[src/rtl/wb_pkg.sv]
// Shared types and bus widths for the Wishbone command initiator.
package wb_pkg;

  localparam int WB_ADR_W = 32;
  localparam int WB_DAT_W = 32;
  localparam int WB_SEL_W = 4;

  typedef enum logic [1:0] {
    IDLE = 2'd0,
    BUS  = 2'd1,
    RESP = 2'd2
  } state_t;

endpackage

[src/rtl/wb_cmd_master.sv]
// Wishbone classic (B4) single-beat initiator. It takes one command on a valid/ready port
// and returns one response, which carries either the read data or a timeout error.
module wb_cmd_master
  import wb_pkg::*;
#(
  parameter int TIMEOUT_CYCLES = 255,
  parameter int TO_W           = 8
) (
  input  logic                wb_clk_i,
  input  logic                wb_rst_n_i,
  input  logic                cmd_valid_i,
  output logic                cmd_ready_o,
  input  logic                cmd_we_i,
  input  logic [WB_ADR_W-1:0] cmd_adr_i,
  input  logic [WB_DAT_W-1:0] cmd_dat_i,
  input  logic [WB_SEL_W-1:0] cmd_sel_i,
  output logic                rsp_valid_o,
  input  logic                rsp_ready_i,
  output logic [WB_DAT_W-1:0] rsp_dat_o,
  output logic                rsp_err_o,
  output logic                wbm_cyc_o,
  output logic                wbm_stb_o,
  output logic                wbm_we_o,
  output logic [WB_SEL_W-1:0] wbm_sel_o,
  output logic [WB_ADR_W-1:0] wbm_adr_o,
  output logic [WB_DAT_W-1:0] wbm_dat_o,
  input  logic                wbm_ack_i,
  input  logic [WB_DAT_W-1:0] wbm_dat_i,
  output logic                busy_o
);

  state_t              r_state;
  logic [TO_W-1:0]     r_cnt;
  logic                r_cyc;
  logic                r_we;
  logic [WB_SEL_W-1:0] r_sel;
  logic [WB_ADR_W-1:0] r_adr;
  logic [WB_DAT_W-1:0] r_dat;
  logic                r_rsp_valid;
  logic                r_rsp_err;
  logic [WB_DAT_W-1:0] r_rsp_dat;

  logic [TO_W-1:0]     w_cnt_nxt;
  logic                w_timeout;

  // The counter holds the number of BUS cycles already completed. The abort fires on the
  // edge that closes cycle number TIMEOUT_CYCLES.
  assign w_cnt_nxt = r_cnt + TO_W'(1);
  assign w_timeout = (w_cnt_nxt == TO_W'(TIMEOUT_CYCLES));

  // These outputs are decoded only from the state or come straight from flops, so there is
  // no combinational path from any input to any output.
  assign cmd_ready_o = (r_state == IDLE);
  assign busy_o      = (r_state != IDLE);
  assign wbm_cyc_o   = r_cyc;
  assign wbm_stb_o   = r_cyc;
  assign wbm_we_o    = r_we;
  assign wbm_sel_o   = r_sel;
  assign wbm_adr_o   = r_adr;
  assign wbm_dat_o   = r_dat;
  assign rsp_valid_o = r_rsp_valid;
  assign rsp_err_o   = r_rsp_err;
  assign rsp_dat_o   = r_rsp_dat;

  // NOTE: all state updates use non-blocking assignments, so every branch reads the values
  // from before the edge. The async reset clears cyc/stb at once, even in the middle of a cycle.
  always_ff @(posedge wb_clk_i or negedge wb_rst_n_i) begin
    if (!wb_rst_n_i) begin
      r_state     <= IDLE;
      r_cnt       <= '0;
      r_cyc       <= 1'b0;
      r_we        <= 1'b0;
      r_sel       <= '0;
      r_adr       <= '0;
      r_dat       <= '0;
      r_rsp_valid <= 1'b0;
      r_rsp_err   <= 1'b0;
      r_rsp_dat   <= '0;
    end else begin
      case (r_state)
        IDLE: begin
          if (cmd_valid_i) begin
            r_we    <= cmd_we_i;
            r_adr   <= cmd_adr_i;
            r_dat   <= cmd_dat_i;
            r_sel   <= cmd_sel_i;
            r_cyc   <= 1'b1;
            r_cnt   <= '0;
            r_state <= BUS;
          end
        end

        BUS: begin
          r_cnt <= w_cnt_nxt;
          // If ack and timeout fall on the same edge, ack is checked first and wins.
          if (wbm_ack_i) begin
            r_cyc       <= 1'b0;
            r_rsp_valid <= 1'b1;
            r_rsp_err   <= 1'b0;
            r_rsp_dat   <= r_we ? '0 : wbm_dat_i;
            r_state     <= RESP;
          end else if (w_timeout) begin
            r_cyc       <= 1'b0;
            r_rsp_valid <= 1'b1;
            r_rsp_err   <= 1'b1;
            r_rsp_dat   <= '0;
            r_state     <= RESP;
          end
        end

        RESP: begin
          if (rsp_ready_i) begin
            r_rsp_valid <= 1'b0;
            r_rsp_err   <= 1'b0;
            r_rsp_dat   <= '0;
            r_state     <= IDLE;
          end
        end

        default: r_state <= IDLE;
      endcase
    end
  end

endmodule

[config.mk]
export PLATFORM = ihp-sg13g2
export DESIGN_NAME = wb_cmd_master
export DESIGN_NICKNAME = d
export VERILOG_FILES = /design/src/rtl/wb_pkg.sv /design/src/rtl/wb_cmd_master.sv
export SDC_FILE = /design/constraint.sdc
export NUM_CORES = 1
export LEC_CHECK = 0
export BUFFER_PORTS_ARGS = -buffer_cell sg13g2_buf_2
export CAP_MARGIN = 20
export CELL_PAD_IN_SITES_DETAIL_PLACEMENT = 2
export CELL_PAD_IN_SITES_GLOBAL_PLACEMENT = 2
export CORE_MARGIN = 30
export CORE_UTILIZATION = 36
export CTS_BUF_LIST = sg13g2_buf_2
export CTS_CLUSTER_DIAMETER = 150
export DETAILED_ROUTE_END_ITERATION = 10
export PLACE_DENSITY = 0.95
export SLEW_MARGIN = 20
export SYNTH_ARGS = -nofsm -noshare
export SYNTH_HDL_FRONTEND = slang
export SYNTH_SLANG_ARGS = --single-unit
[constraint.sdc]
create_clock -name wb_clk_i -period 2.2 [get_ports wb_clk_i]
set_clock_uncertainty 0.1 [all_clocks]
set_input_delay 0.11 -clock wb_clk_i [delete_from_list [all_inputs] [get_ports wb_clk_i]]
set_output_delay 0.11 -clock wb_clk_i [all_outputs]
set_load 0.01 [all_outputs]
== Word-level counts from Yosys, hierarchy flattened ==
Cells that the tools add are included.
Cells by class
  $add $sub $neg: 1
  mux-type cells: 22
  reduce and logical (&&, ||, !) cells: 9
  eq/ne operators: 6
Operators by type and width (count)
  32-bit 2-to-1 mux: 4
  32-bit one-hot mux with 2 select lines: 1
  8-bit one-hot mux with 2 select lines: 1
  3-bit AND reduction: 3
  8-bit by 1-bit adder with 8-bit output, second input constant: 1
  8-bit == test, second input constant: 1
  2-bit 2-to-1 mux: 4
  8-bit 2-to-1 mux: 1
  1-bit 2-to-1 mux: 7
  1-bit one-hot mux with 2 select lines: 3
  2-bit one-hot mux with 3 select lines: 1
  2-bit nonzero test: 3
  2-bit inequality test, second input constant: 2
  2-bit AND reduction: 2
  3-bit inequality test, second input constant: 1
  2-bit by 1-bit == test with 1-bit output, second input constant: 1
  2-bit == test, second input constant: 1
  2-bit zero test: 1
Storage, ports and cells
  bits of input ports: 106
  register bits after elaboration: 114
  output and inout bits: 107

== Depth between registers and ports, before layout ==
Gate-level depths: netlist of run 1.
  word-level depth: 5
  gate-level depth with buffers: 8

== Worst setup path after synthesis of run 1 ==
No wires, ideal clock.
  path type: register to register
  start point: reg r_cnt[3]
  end point: reg r_rsp_dat[10] (netlist: rsp_dat_o[10])
  period minus slack after synthesis: 1.178 ns
  path buffers: 2
  cell stages (with the launch flop): 7
  required time: 1.981 ns
  library setup time: 0.119 ns
  arrival: 0.960 ns
  slack: 1.022 ns
  path through: dfrbpq_1 and4_2 and4_2 o21ai_1 buf_4 buf_8 a21o_1
Between the ends
  cells in the longest elaborated chain, start to end: 4
RTL lines
  from (decl): RTL line wb_cmd_master.sv:33  | logic [TO_W-1:0] r_cnt;
  from (signal assigned): RTL line wb_cmd_master.sv:94  | r_cnt <= w_cnt_nxt;
  8-bit by 1-bit adder with 8-bit output: RTL line wb_cmd_master.sv:48  | assign w_cnt_nxt = r_cnt + TO_W'(1);
  8-bit == test: RTL line wb_cmd_master.sv:49  | assign w_timeout = (w_cnt_nxt == TO_W'(TIMEOUT_CYCLES));
  3-bit inequality test (no source line)
  3-bit AND reduction (no source line)
  to (signal assigned): RTL line wb_cmd_master.sv:100  | r_rsp_dat <= r_we ? '0 : wbm_dat_i;
  to (decl): RTL line wb_cmd_master.sv:41  | logic [WB_DAT_W-1:0] r_rsp_dat;
Every way passes these cells.
A chain may end at the register's enable or synchronous reset.

== Worst setup path after layout of run 1 ==
  start point: reg r_state[0]
  end point: reg r_rsp_dat[24] (netlist: rsp_dat_o[24])
Between the ends
  cells in the longest elaborated chain, start to end: 3
  elaborated cells on any way between the ends: 7
RTL lines
  from (decl): RTL line wb_cmd_master.sv:32  | state_t r_state;
  from (signal assigned): RTL line wb_cmd_master.sv:69  | r_state <= IDLE;
  from (signal assigned): RTL line wb_cmd_master.sv:89  | r_state <= BUS;
  from (signal assigned): RTL line wb_cmd_master.sv:101  | r_state <= RESP;
  2-bit by 1-bit == test with 1-bit output / 2-bit == test (equally long branches): RTL line wb_cmd_master.sv:80  | case (r_state)
  3-bit inequality test (no source line), or another cell as far along
  3-bit AND reduction (no source line)
Several ways; a longest one is shown, not always the timed one.

==> results.sh, run 1 <==
export IMPL_crit_arrival_ns=1.97
export IMPL_crit_type="flop to flop"
export IMPL_min_delay_path_class="primary input to flop"
export IMPL_slew_headroom_pct=83.7
export IMPL_cp_end_kind="flop"
export IMPL_cts_buffer_depth=3
export IMPL_grtUsageTotal_pct=9.17
export IMPL_postSynthRegisterBits=114
export IMPL_hold_viol_final=0
export IMPL_slowest_stage="o21ai_1"
export IMPL_antenna_left=0
export IMPL_worstPathMaxFanout=8
export IMPL_wl_metal2_um=18600
export IMPL_hold_ws_ns=0.148
export IMPL_grt_max_degree=17
export IMPL_seq_area_frac_synth_pct=65.9
export IMPL_start_util_pct=36.6
export IMPL_diodes=0
export IMPL_yosysTopAreaCellShare_pct=65.9
export IMPL_required_ns=2.39
export IMPL_grt_pass1_wl_um=44400
export IMPL_synth_fp_nets=438
export IMPL_path_delay_family="compound AO/OA/AOI/OAI gates"
export IMPL_leakage_nw=750
export IMPL_synth_common_cells="dfrbpq_1, mux2_1, and2_1"
export IMPL_grt_overflow=0
export IMPL_final_util_pct=54.7
export IMPL_route_detailed_drc=0
export IMPL_io_buffers=212
export IMPL_die_x_um=213
export IMPL_rsz0062_at_grt="no"
export IMPL_synth_distinct_cells=26
export IMPL_rr_endpoint="rsp_dat_o[24]"
export IMPL_die_h_um=213
export IMPL_yosys_warnings=1
export IMPL_post_cts_resized=0
export IMPL_reg2reg_from="r_state[0]"
export IMPL_fmax_mhz=561
export IMPL_cp_cell_sequence="nor2b_2 > nand2_1 > o21ai_1 > buf_2 > buf_1 > a21o_1"
export IMPL_cap_viol_max_count=0
export IMPL_clock_latency_ns=0.41
export IMPL_setup_viol_count_final=0
export IMPL_drv_fanout=1
export IMPL_syn_area_um2=8470
export IMPL_vias=4273
export IMPL_wire_per_inst_um=43.5
export IMPL_clkTransAtPathRegs_ns=0.07
export IMPL_start_kind="flop"
export IMPL_ir_worst_vdd_uv=8240
export IMPL_nFillCells=1342
export IMPL_reg2regPathDepth=6
export IMPL_synth_top_cell_by_area="dfrbpq_1"
export IMPL_area_growth_pct=49.5
export IMPL_gp_congestion=0.599
export IMPL_cts_root_buffer="buf_2"
export IMPL_slew_viol_final=0
export IMPL_numCtsBuffers=49
export IMPL_hpwl_um=20300
export IMPL_min_to="wbm_dat_o[3]"
export IMPL_routed_wl_um=32100
export IMPL_grt_antenna_before_repair=0
export IMPL_ys_flop_type="dfrbpq_1"
export IMPL_die_area_um2=45500
export IMPL_dp_slack_ns=0.471
export IMPL_critPathBufInv=2
export IMPL_core_area_um2=23200
export IMPL_num_tap_cells=0
export IMPL_synthTopCellsByArea="dfrbpq_1, mux2_1, a21o_1, and2_1, buf_8"
export IMPL_reg2reg_slack_ns=0.42
export IMPL_drtIter0Drc=178
export IMPL_cts_sinks=114
export IMPL_fin_tns_setup_ns=0
export IMPL_cts_max_level=5
export IMPL_holdPathStages=3
export IMPL_final_nets=831
export IMPL_layout_setup_ws_ns=0.416
export IMPL_cpPeakStageDelay_ns=0.38
export IMPL_period_share_pct=81.1
export IMPL_grt_pass1_vias=4873
export IMPL_synthCells=332
export IMPL_run_status="finished with violations"
export IMPL_worst_pin_slew_ns=0.409
export IMPL_violations="max-fanout violations"
export IMPL_hold_start="cmd_dat_i[3]"
export IMPL_vias_per_cell=5.80
export IMPL_p_per_area_nw_per_um2=606
export IMPL_design_portCount=213
export IMPL_drive_above_1_share_pct=36.8
export IMPL_syn_avg_cell_area_um2=25.5
export IMPL_holdBufCountCts=107
export IMPL_p_total_w=0.00767
export IMPL_yosysMostFrequentCell="dfrbpq_1"
export IMPL_fp_row_count=40
export IMPL_route_metal4_wl_um=648
export IMPL_cts_tree="done"
export IMPL_period_needed_ns=1.78
export IMPL_wl_metal3_um=12800
export IMPL_post_cts_setup_buffers=0
export IMPL_firstDrtPassIters=4
-- metrics by stage --
stage          cells  area (µm²)
3_3_place_gp     567       10400
6_report         737       12700
5_1_grt          737       12700
4_1_cts          737       12700
3_5_place_dp     567       10400
2_1_floorplan    332        8470
-- flip-flops by register name (all words and copies together), names as in the netlist, 2 cells and up --
name / cells
wbm_adr_o: 32
r_state: 2
wbm_dat_o: 32
rsp_dat_o: 32
wbm_sel_o: 4
r_cnt: 8
-- worst min-delay path, delay by kind of cell --
family	cells	cell delay, ns
buffers and inverters	2	0.41
muxes	1	0.09
-- area by class of cell --
cell class / instances / area, µm² / area share [%]
multi-input cells: 191 / 2540 / 20.0
inverters: 9 / 49.0 / 0.387
flip-flops and latches: 114 / 5580 / 44.1
repair buffers: 360 / 3970 / 31.4
clock inverters: 14 / 76.2 / 0.602
clock buffers: 49 / 445 / 3.51
-- placed cells by master, fill, tap and decap left out --
master and instances:
a221oi_1 1, or3_1 2, nor3_1 1, o21ai_1 10, or2_1 1, a22oi_1 3, nand4_1 4, buf_2 264
a21oi_1 4, inv_1 23, mux2_1 71, mux2_2 1, buf_1 38, nor2b_2 2, dlygate4sd3_1 107, a21o_1 32
nand2b_2 1, and4_2 2, nor3_2 1, nand2_1 9, and2_1 33, dfrbpq_1 114, nand3_1 7, nor2_1 5
nand2b_1 1
-- worst max path at each step --
stage | cells after the start | slack (ns) | endpoint | start
finish | 6 | 0.42 | rsp_dat_o[24] | r_state[0]
global placement | 6 | 0.68 | rsp_dat_o[27] | r_state[0]
CTS | 6 | 0.45 | rsp_dat_o[30] | r_state[0]
detailed placement | 6 | 0.47 | rsp_dat_o[28] | r_state[0]
floorplan | 6 | 1.02 | rsp_dat_o[10] | r_cnt[3]
global route | 6 | 0.27 | rsp_dat_o[24] | r_state[0]
-- report_power, final --
part	total, W	internal, W	switching (W)
combinational	0.00230	0.00119	0.00111
clock	0.00108	0.000456	0.000628
sequential	0.00428	0.00391	0.000373
total	0.00767	0.00556	0.00211
-- cell families after synthesis --
kind of cell    synth area share, %
buf+inv                        4.09
compound gates                 6.85
simple gates                   7.67
mux                            15.4
flops                          65.9
-- routing by layer --
metal / vias up / part of all wire, % / GRT usage [%]
Metal4: 2 / 2.0 / 0.289
Metal1: 2035 / - / -
Metal2: 2183 / 58 / 24.5
Metal5: - / 0.0031 / 0
Metal3: 53 / 40 / 13.1
No activity file was read; power rests on OpenSTA's default activity.
==> run 2, diff against run 1 <==
--- a/config.mk
+++ b/config.mk
@@ -5,16 +5,17 @@
 export SDC_FILE = /design/constraint.sdc
 export NUM_CORES = 1
 export LEC_CHECK = 0
+export ABC_AREA = 1
 export BUFFER_PORTS_ARGS = -buffer_cell sg13g2_buf_2
 export CAP_MARGIN = 20
 export CELL_PAD_IN_SITES_DETAIL_PLACEMENT = 2
 export CELL_PAD_IN_SITES_GLOBAL_PLACEMENT = 2
 export CORE_MARGIN = 30
-export CORE_UTILIZATION = 36
+export CORE_UTILIZATION = 30
 export CTS_BUF_LIST = sg13g2_buf_2
 export CTS_CLUSTER_DIAMETER = 150
 export DETAILED_ROUTE_END_ITERATION = 10
-export PLACE_DENSITY = 0.95
+export PLACE_DENSITY = 0.88
 export SLEW_MARGIN = 20
 export SYNTH_ARGS = -nofsm -noshare
 export SYNTH_HDL_FRONTEND = slang
==> constraint.sdc (replaced) <==
create_clock -name wb_clk_i -period 1.5 [get_ports wb_clk_i]
set_clock_uncertainty 0.1 [all_clocks]
set_input_delay 0.075 -clock wb_clk_i [delete_from_list [all_inputs] [get_ports wb_clk_i]]
set_output_delay 0.075 -clock wb_clk_i [all_outputs]
set_load 0.01 [all_outputs]
==> run 2 against run 1 <==
Net effect:
- the flow finishes with violations (max-fanout violations, negative setup slack)
- synthesized area grew 0.73%
- critical path depth grew 5
- largest power group unchanged
- sequential cell count is the same
==> results.sh, run 2 <==
export IMPL_die_x_um=229
export IMPL_grt_pass1_wl_um=42800
export IMPL_slew_headroom_pct=85.2
export IMPL_required_ns=1.72
export IMPL_ys_flop_type="dfrbpq_1"
export IMPL_p_total_w=0.0123
export IMPL_layout_setup_ws_ns=-0.0125
export IMPL_worstPathMaxFanout=8
export IMPL_hpwl_um=20700
export IMPL_crit_arrival_ns=1.73
export IMPL_yosysMostFrequentCell="dfrbpq_1"
export IMPL_gp_congestion=0.591
export IMPL_cpPeakStageDelay_ns=0.21
export IMPL_synth_common_cells="dfrbpq_1, mux2_1, nand2_2"
export IMPL_synthCells=359
export IMPL_route_metal4_wl_um=467
export IMPL_cts_buffer_depth=3
export IMPL_holdPathStages=3
export IMPL_firstDrtPassIters=4
export IMPL_start_kind="flop"
export IMPL_drtIter0Drc=210
export IMPL_area_growth_pct=53.8
export IMPL_synth_top_cell_by_area="dfrbpq_1"
export IMPL_start_util_pct=30.5
export IMPL_run_status="finished with violations"
export IMPL_period_share_pct=101
export IMPL_crit_type="flop to flop"
export IMPL_cp_cell_sequence="nand2_2 > nor2_2 > nand3_1 > nand2_2 > nand3_1 > nand2_2 > nand3_1 > buf_8 > buf_4 > nand2_2 > nand2_2"
export IMPL_synthTopCellsByArea="dfrbpq_1, mux2_1, nand2_2, nand2_1, buf_16"
export IMPL_vias_per_cell=5.50
export IMPL_cp_common_cell="nand2_2"
export IMPL_final_common_cell="buf_2"
export IMPL_yosysTopAreaCellShare_pct=65.5
export IMPL_worst_pin_slew_ns=0.372
export IMPL_postSynthRegisterBits=114
export IMPL_critPathBufInv=2
export IMPL_num_tap_cells=0
export IMPL_setup_viol_count_final=5
export IMPL_final_nets=892
export IMPL_p_per_area_nw_per_um2=938
export IMPL_grtUsageTotal_pct=7.66
export IMPL_leakage_nw=1020
export IMPL_reg2reg_slack_ns=-0.01
export IMPL_cap_viol_max_count=0
export IMPL_seq_area_frac_synth_pct=65.5
export IMPL_hold_start="cmd_valid_i"
export IMPL_numCtsBuffers=49
export IMPL_min_to="r_cnt[2]"
export IMPL_reg2reg_from="r_cnt[2]"
export IMPL_drive_above_1_share_pct=43.2
export IMPL_cts_tree="done"
export IMPL_wire_per_inst_um=39.0
export IMPL_drv_fanout=1
export IMPL_slew_viol_final=0
export IMPL_grt_antenna_before_repair=0
export IMPL_wl_metal3_um=12200
export IMPL_core_area_um2=27900
export IMPL_min_delay_path_class="primary input to flop"
export IMPL_syn_area_um2=8530
export IMPL_slowest_stage="dfrbpq_2"
export IMPL_synth_fp_nets=465
export IMPL_cp_end_kind="flop"
export IMPL_wl_metal2_um=18500
export IMPL_hold_viol_final=0
export IMPL_reg2regPathDepth=11
export IMPL_cts_max_level=5
export IMPL_path_delay_family="simple AND/OR/NAND/NOR gates"
export IMPL_die_h_um=229
export IMPL_die_area_um2=52300
export IMPL_design_portCount=213
export IMPL_grt_overflow=0
export IMPL_rsz0062_at_grt="yes"
export IMPL_io_buffers=212
export IMPL_fmax_mhz=661
export IMPL_clock_latency_ns=0.43
export IMPL_synth_distinct_cells=20
export IMPL_fin_tns_setup_ns=-0.0379
export IMPL_period_needed_ns=1.51
export IMPL_mostFrequentLayoutCells="buf_2, dfrbpq_1, dlygate4sd3_1"
export IMPL_routed_wl_um=31100
export IMPL_ir_worst_vdd_uv=9730
export IMPL_grt_max_degree=17
export IMPL_violations="max-fanout violations, negative setup slack"
export IMPL_fp_row_count=44
export IMPL_syn_avg_cell_area_um2=23.8
export IMPL_route_detailed_drc=0
export IMPL_grt_pass1_vias=4773
export IMPL_diodes=0
export IMPL_cts_root_buffer="buf_2"
export IMPL_vias=4390
export IMPL_rr_endpoint="rsp_dat_o[14]"
export IMPL_yosys_warnings=1
export IMPL_cts_sinks=114
export IMPL_antenna_left=0
export IMPL_clkTransAtPathRegs_ns=0.05
run 2: layout make-up:
cell class / count / area (µm²)
clock inverter: 14 / 76.2
sequential: 114 / 5590
clock buffer: 49 / 445
fill: 1720 / 14800
timing repair buffer: 392 / 4310
inverter: 10 / 56.2
multi-input combinational: 219 / 2640
run 2: cells by family after synthesis:
group                  after synthesis  synth area share (%)
buffers and inverters               26                  3.55
muxes                               69                  14.7
and+or+nand+nor                    136                  14.7
AOI/OAI and AO/OA                   14                  1.60
DFF                                114                  65.5
run 2: worst register-to-register path, stage by stage, from the launching register on:
cell and delay, ns:
dfrbpq_2 0.21, nand2_2 0.08, nor2_2 0.11, nand3_1 0.16, nand2_2 0.07, nand3_1 0.14
nand2_2 0.07, nand3_1 0.15, buf_8 0.13, buf_4 0.11, nand2_2 0.04, nand2_2 0.04
run 2: where the power goes:
part | internal, W | total, W | switching, W
sequential | 0.00608 | 0.00671 | 0.000631
clock | 0.000669 | 0.00157 | 0.000903
combinational | 0.00206 | 0.00402 | 0.00196
total | 0.00881 | 0.0123 | 0.00349
run 2: routing by layer:
metal	share of wire, %	GRT usage, %
Metal2	59	21.0
Metal3	39	10.6
Metal4	1.5	0.194
Metal5	0	0
run 2: worst max-delay path by stage:
stage / from / end / slack [ns] / depth (start not counted)
CTS: r_cnt[1] / rsp_dat_o[8] / -0.003 / 11
global placement: r_cnt[1] / rsp_dat_o[16] / 0.08 / 11
detailed placement: r_cnt[1] / rsp_dat_o[18] / -0.02 / 11
floorplan: r_cnt[1] / rsp_dat_o[10] / 0.26 / 11
global route: r_cnt[2] / rsp_dat_o[1] / -0.11 / 11
finish: r_cnt[2] / rsp_dat_o[14] / -0.01 / 11
run 2: what timing repair did:
action                                  CTS  global route
gates resized for setup                   3            11
endpoints found under the hold margin   125             1
setup buffers                            10            16
hold buffers                            105             1
pin swaps                                 0             5
endpoints found under the setup margin   20            31
run 2: per-stage QoR:
| stage | utilization [%] | cells | cell area [µm²] | setup WS, ns | hold WS, ns |
|---|---|---|---|---|---|
| 2_1_floorplan | - | 359 | 8530 | 0.258 | 0.0528 |
| 5_1_grt | 46.9 | 798 | 13100 | -0.114 | 0.0110 |
| 4_1_cts | 46.3 | 783 | 12900 | -0.00303 | 0.0582 |
| 3_3_place_gp | 38.0 | 605 | 10600 | 0.0838 | 0.143 |
| 3_5_place_dp | 38.0 | 605 | 10600 | -0.0186 | 0.157 |
| 6_report | 46.9 | 798 | 13100 | -0.0125 | 0.0951 |
==> run 3, diff against run 2 <==
--- a/config.mk
+++ b/config.mk
@@ -11,11 +11,12 @@
 export CELL_PAD_IN_SITES_DETAIL_PLACEMENT = 2
 export CELL_PAD_IN_SITES_GLOBAL_PLACEMENT = 2
 export CORE_MARGIN = 30
-export CORE_UTILIZATION = 30
+export CORE_UTILIZATION = 33
 export CTS_BUF_LIST = sg13g2_buf_2
 export CTS_CLUSTER_DIAMETER = 150
 export DETAILED_ROUTE_END_ITERATION = 10
-export PLACE_DENSITY = 0.88
+export PLACE_DENSITY = 0.92
+export REMOVE_ABC_BUFFERS = 1
 export SLEW_MARGIN = 20
 export SYNTH_ARGS = -nofsm -noshare
 export SYNTH_HDL_FRONTEND = slang
==> constraint.sdc (replaced) <==
create_clock -name wb_clk_i -period 1.6 [get_ports wb_clk_i]
set_clock_uncertainty 0.1 [all_clocks]
set_input_delay 0.08 -clock wb_clk_i [delete_from_list [all_inputs] [get_ports wb_clk_i]]
set_output_delay 0.08 -clock wb_clk_i [all_outputs]
set_load 0.01 [all_outputs]
==> run 3 against run 2 <==
Net effect:
- the run still ends with max-fanout violations, negative setup slack unresolved
- critical path depth is 4 higher
- sequential power is 6.0% lower
- worst hold slack better by 0.0039 ns
- combinational power is 8.2% lower
- sequential share of layout area is 0.41 points higher
- die area is 6.7% lower
- maximum frequency is 12% lower
- register-to-register slack worse by 0.10 ns
- cell count is 1.3% lower
- via count is 1.2% higher
- total power is 6.7% lower
- critical path type unchanged
- critical endpoint is now r_cnt[5]
- highest routed layer is now Metal5
==> results.sh, run 3 (same netlist as run 2, synthesis figures left out) <==
export IMPL_run_status="finished with violations"
export IMPL_violations="max-fanout violations, negative setup slack"
export IMPL_cp_cell_sequence="nand2_2 > nor2_2 > nand3_1 > buf_1 > buf_1 > buf_1 > buf_1 > buf_1 > buf_1 > buf_1 > buf_1 > buf_1 > buf_1 > o21ai_1 > nor2_1"
export IMPL_worst_pin_slew_ns=0.314
export IMPL_slowest_stage="dfrbpq_2"
export IMPL_cts_tree="done"
export IMPL_path_delay_family="buffers and inverters"
export IMPL_core_area_um2=25500
export IMPL_vias_per_cell=5.64
export IMPL_cp_end_kind="flop"
export IMPL_cts_max_level=5
export IMPL_cpPeakStageDelay_ns=0.21
export IMPL_leakage_nw=877
export IMPL_layout_setup_ws_ns=-0.113
export IMPL_antenna_left=0
export IMPL_min_to="r_cnt[2]"
export IMPL_clkTransAtPathRegs_ns=0.05
export IMPL_hold_start="cmd_valid_i"
export IMPL_routed_wl_um=32600
export IMPL_num_tap_cells=0
export IMPL_grt_overflow=0
export IMPL_design_portCount=213
export IMPL_die_h_um=221
export IMPL_vias=4441
export IMPL_grtUsageTotal_pct=8.53
export IMPL_hold_ws_ns=0.0990
export IMPL_slew_headroom_pct=87.5
export IMPL_setup_viol_count_final=9
export IMPL_grt_antenna_before_repair=0
export IMPL_clock_latency_ns=0.44
export IMPL_gp_congestion=0.566
export IMPL_final_common_cell="buf_2"
export IMPL_mostFrequentLayoutCells="buf_2, dfrbpq_1, dlygate4sd3_1"
export IMPL_fp_row_count=42
export IMPL_start_kind="flop"
export IMPL_crit_arrival_ns=1.91
export IMPL_cts_root_buffer="buf_2"
export IMPL_ir_worst_vdd_uv=8690
export IMPL_grt_pass1_wl_um=44100
export IMPL_holdPathStages=3
export IMPL_die_area_um2=48700
export IMPL_firstDrtPassIters=4
export IMPL_die_x_um=221
export IMPL_min_delay_path_class="primary input to flop"
export IMPL_p_total_w=0.0115
export IMPL_drive_above_1_share_pct=44.3
export IMPL_grt_max_degree=17
export IMPL_required_ns=1.80
export IMPL_p_per_area_nw_per_um2=883
export IMPL_reg2reg_from="r_cnt[3]"
export IMPL_cp_common_cell="buf_1"
export IMPL_critPathBufInv=10
export IMPL_hold_viol_final=0
export IMPL_final_util_pct=51.0
export IMPL_final_nets=882
export IMPL_period_share_pct=107
export IMPL_worstPathMaxFanout=4
export IMPL_startpoint="r_cnt[3]"
export IMPL_diodes=0
export IMPL_nFillCells=1534
export IMPL_cap_viol_max_count=0
export IMPL_grt_pass1_vias=4848
export IMPL_start_util_pct=33.5
export IMPL_area_growth_pct=52.3
export IMPL_wire_per_inst_um=41.4
export IMPL_crit_type="flop to flop"
export IMPL_reg2reg_slack_ns=-0.11
export IMPL_period_needed_ns=1.71
export IMPL_route_detailed_drc=0
export IMPL_cts_buffer_depth=3
export IMPL_numCtsBuffers=49
export IMPL_drtIter0Drc=219
export IMPL_fmax_mhz=584
export IMPL_hpwl_um=21000
export IMPL_cts_sinks=114
export IMPL_reg2regPathDepth=15
export IMPL_drv_fanout=1
export IMPL_slew_viol_final=0
export IMPL_rr_endpoint="r_cnt[5]"
export IMPL_io_buffers=212
==> run 3: changes by cell type in the layout (fill, tap and decap cells not counted) <==
cell	change
buf_2	+6
buf_16	-1
buf_4	+3
dfrbpq_1	+1
buf_1	-15
buf_8	-3
dfrbpq_2	-1
==> run 3: layout make-up <==
type,count,area [µm²],area share [%]
Sequential cell,114,5590,43.0
Timing Repair Buffer,382,4180,32.2
Multi-Input combinational cell,219,2640,20.4
Inverter,10,56.2,0.433
Clock buffer,49,445,3.42
Clock inverter,14,76.2,0.587
==> run 3: metrics by stage <==
| step | instances | worst slack (ns) | setup TNS, ns | area [µm²] |
|---|---|---|---|---|
| after floorplan | 343 | -0.901 | -85.24 | 8280 |
| after global placement | 602 | 0.218 | 0 | 10600 |
| after detailed placement | 602 | 0.0640 | 0 | 10600 |
| after CTS | 771 | 0.0509 | 0 | 12900 |
| after global routing | 788 | -0.221 | -3.53 | 13000 |
| final | 788 | -0.113 | -0.147 | 13000 |
==> run 3: worst register-to-register path, stage by stage, from the launching register on <==
cell      delay [ns]
dfrbpq_2        0.21
nand2_2         0.08
nor2_2          0.12
nand3_1         0.18
buf_1           0.11
buf_1           0.08
buf_1           0.07
buf_1           0.06
buf_1           0.06
buf_1           0.06
buf_1           0.08
buf_1           0.08
buf_1           0.07
buf_1           0.08
o21ai_1         0.09
nor2_1          0.05
==> run 3: where the power goes <==
| group | internal (W) | switching [W] |
|---|---|---|
| clock network | 0.000627 | 0.000844 |
| registers | 0.00570 | 0.000614 |
| logic | 0.00183 | 0.00186 |
| total | 0.00815 | 0.00332 |
==> run 3: worst max path at each step <==
stage | endpoint | slack [ns] | depth (start not counted)
6_report | r_cnt[5] | -0.11 | 15
5_1_grt | r_cnt[5] | -0.22 | 15
4_1_cts | rsp_dat_o[31] | 0.05 | 11
3_5_place_dp | rsp_dat_o[21] | 0.06 | 11
3_3_place_gp | rsp_dat_o[25] | 0.22 | 11
2_1_floorplan | wbm_adr_o[0] | -0.90 | 3
==> run 3: what timing repair did <==
item | in CTS | in global routing
gates resized for setup | 0 | 4
setup buffers | 0 | 17
hold buffers | 106 | 0
setup endpoints to repair | 0 | 28
hold endpoints to repair | 132 | 0
==> run 3: per-layer routing <==
metal | track usage, % | vias to the layer above | routed length (µm)
Metal3 | 10.6 | 58 | 10900
Metal4 | 0.368 | 2 | 628
Metal1 | - | 2121 | -
Metal2 | 24.8 | 2260 | 21100
Metal5 | 0 | - | 2
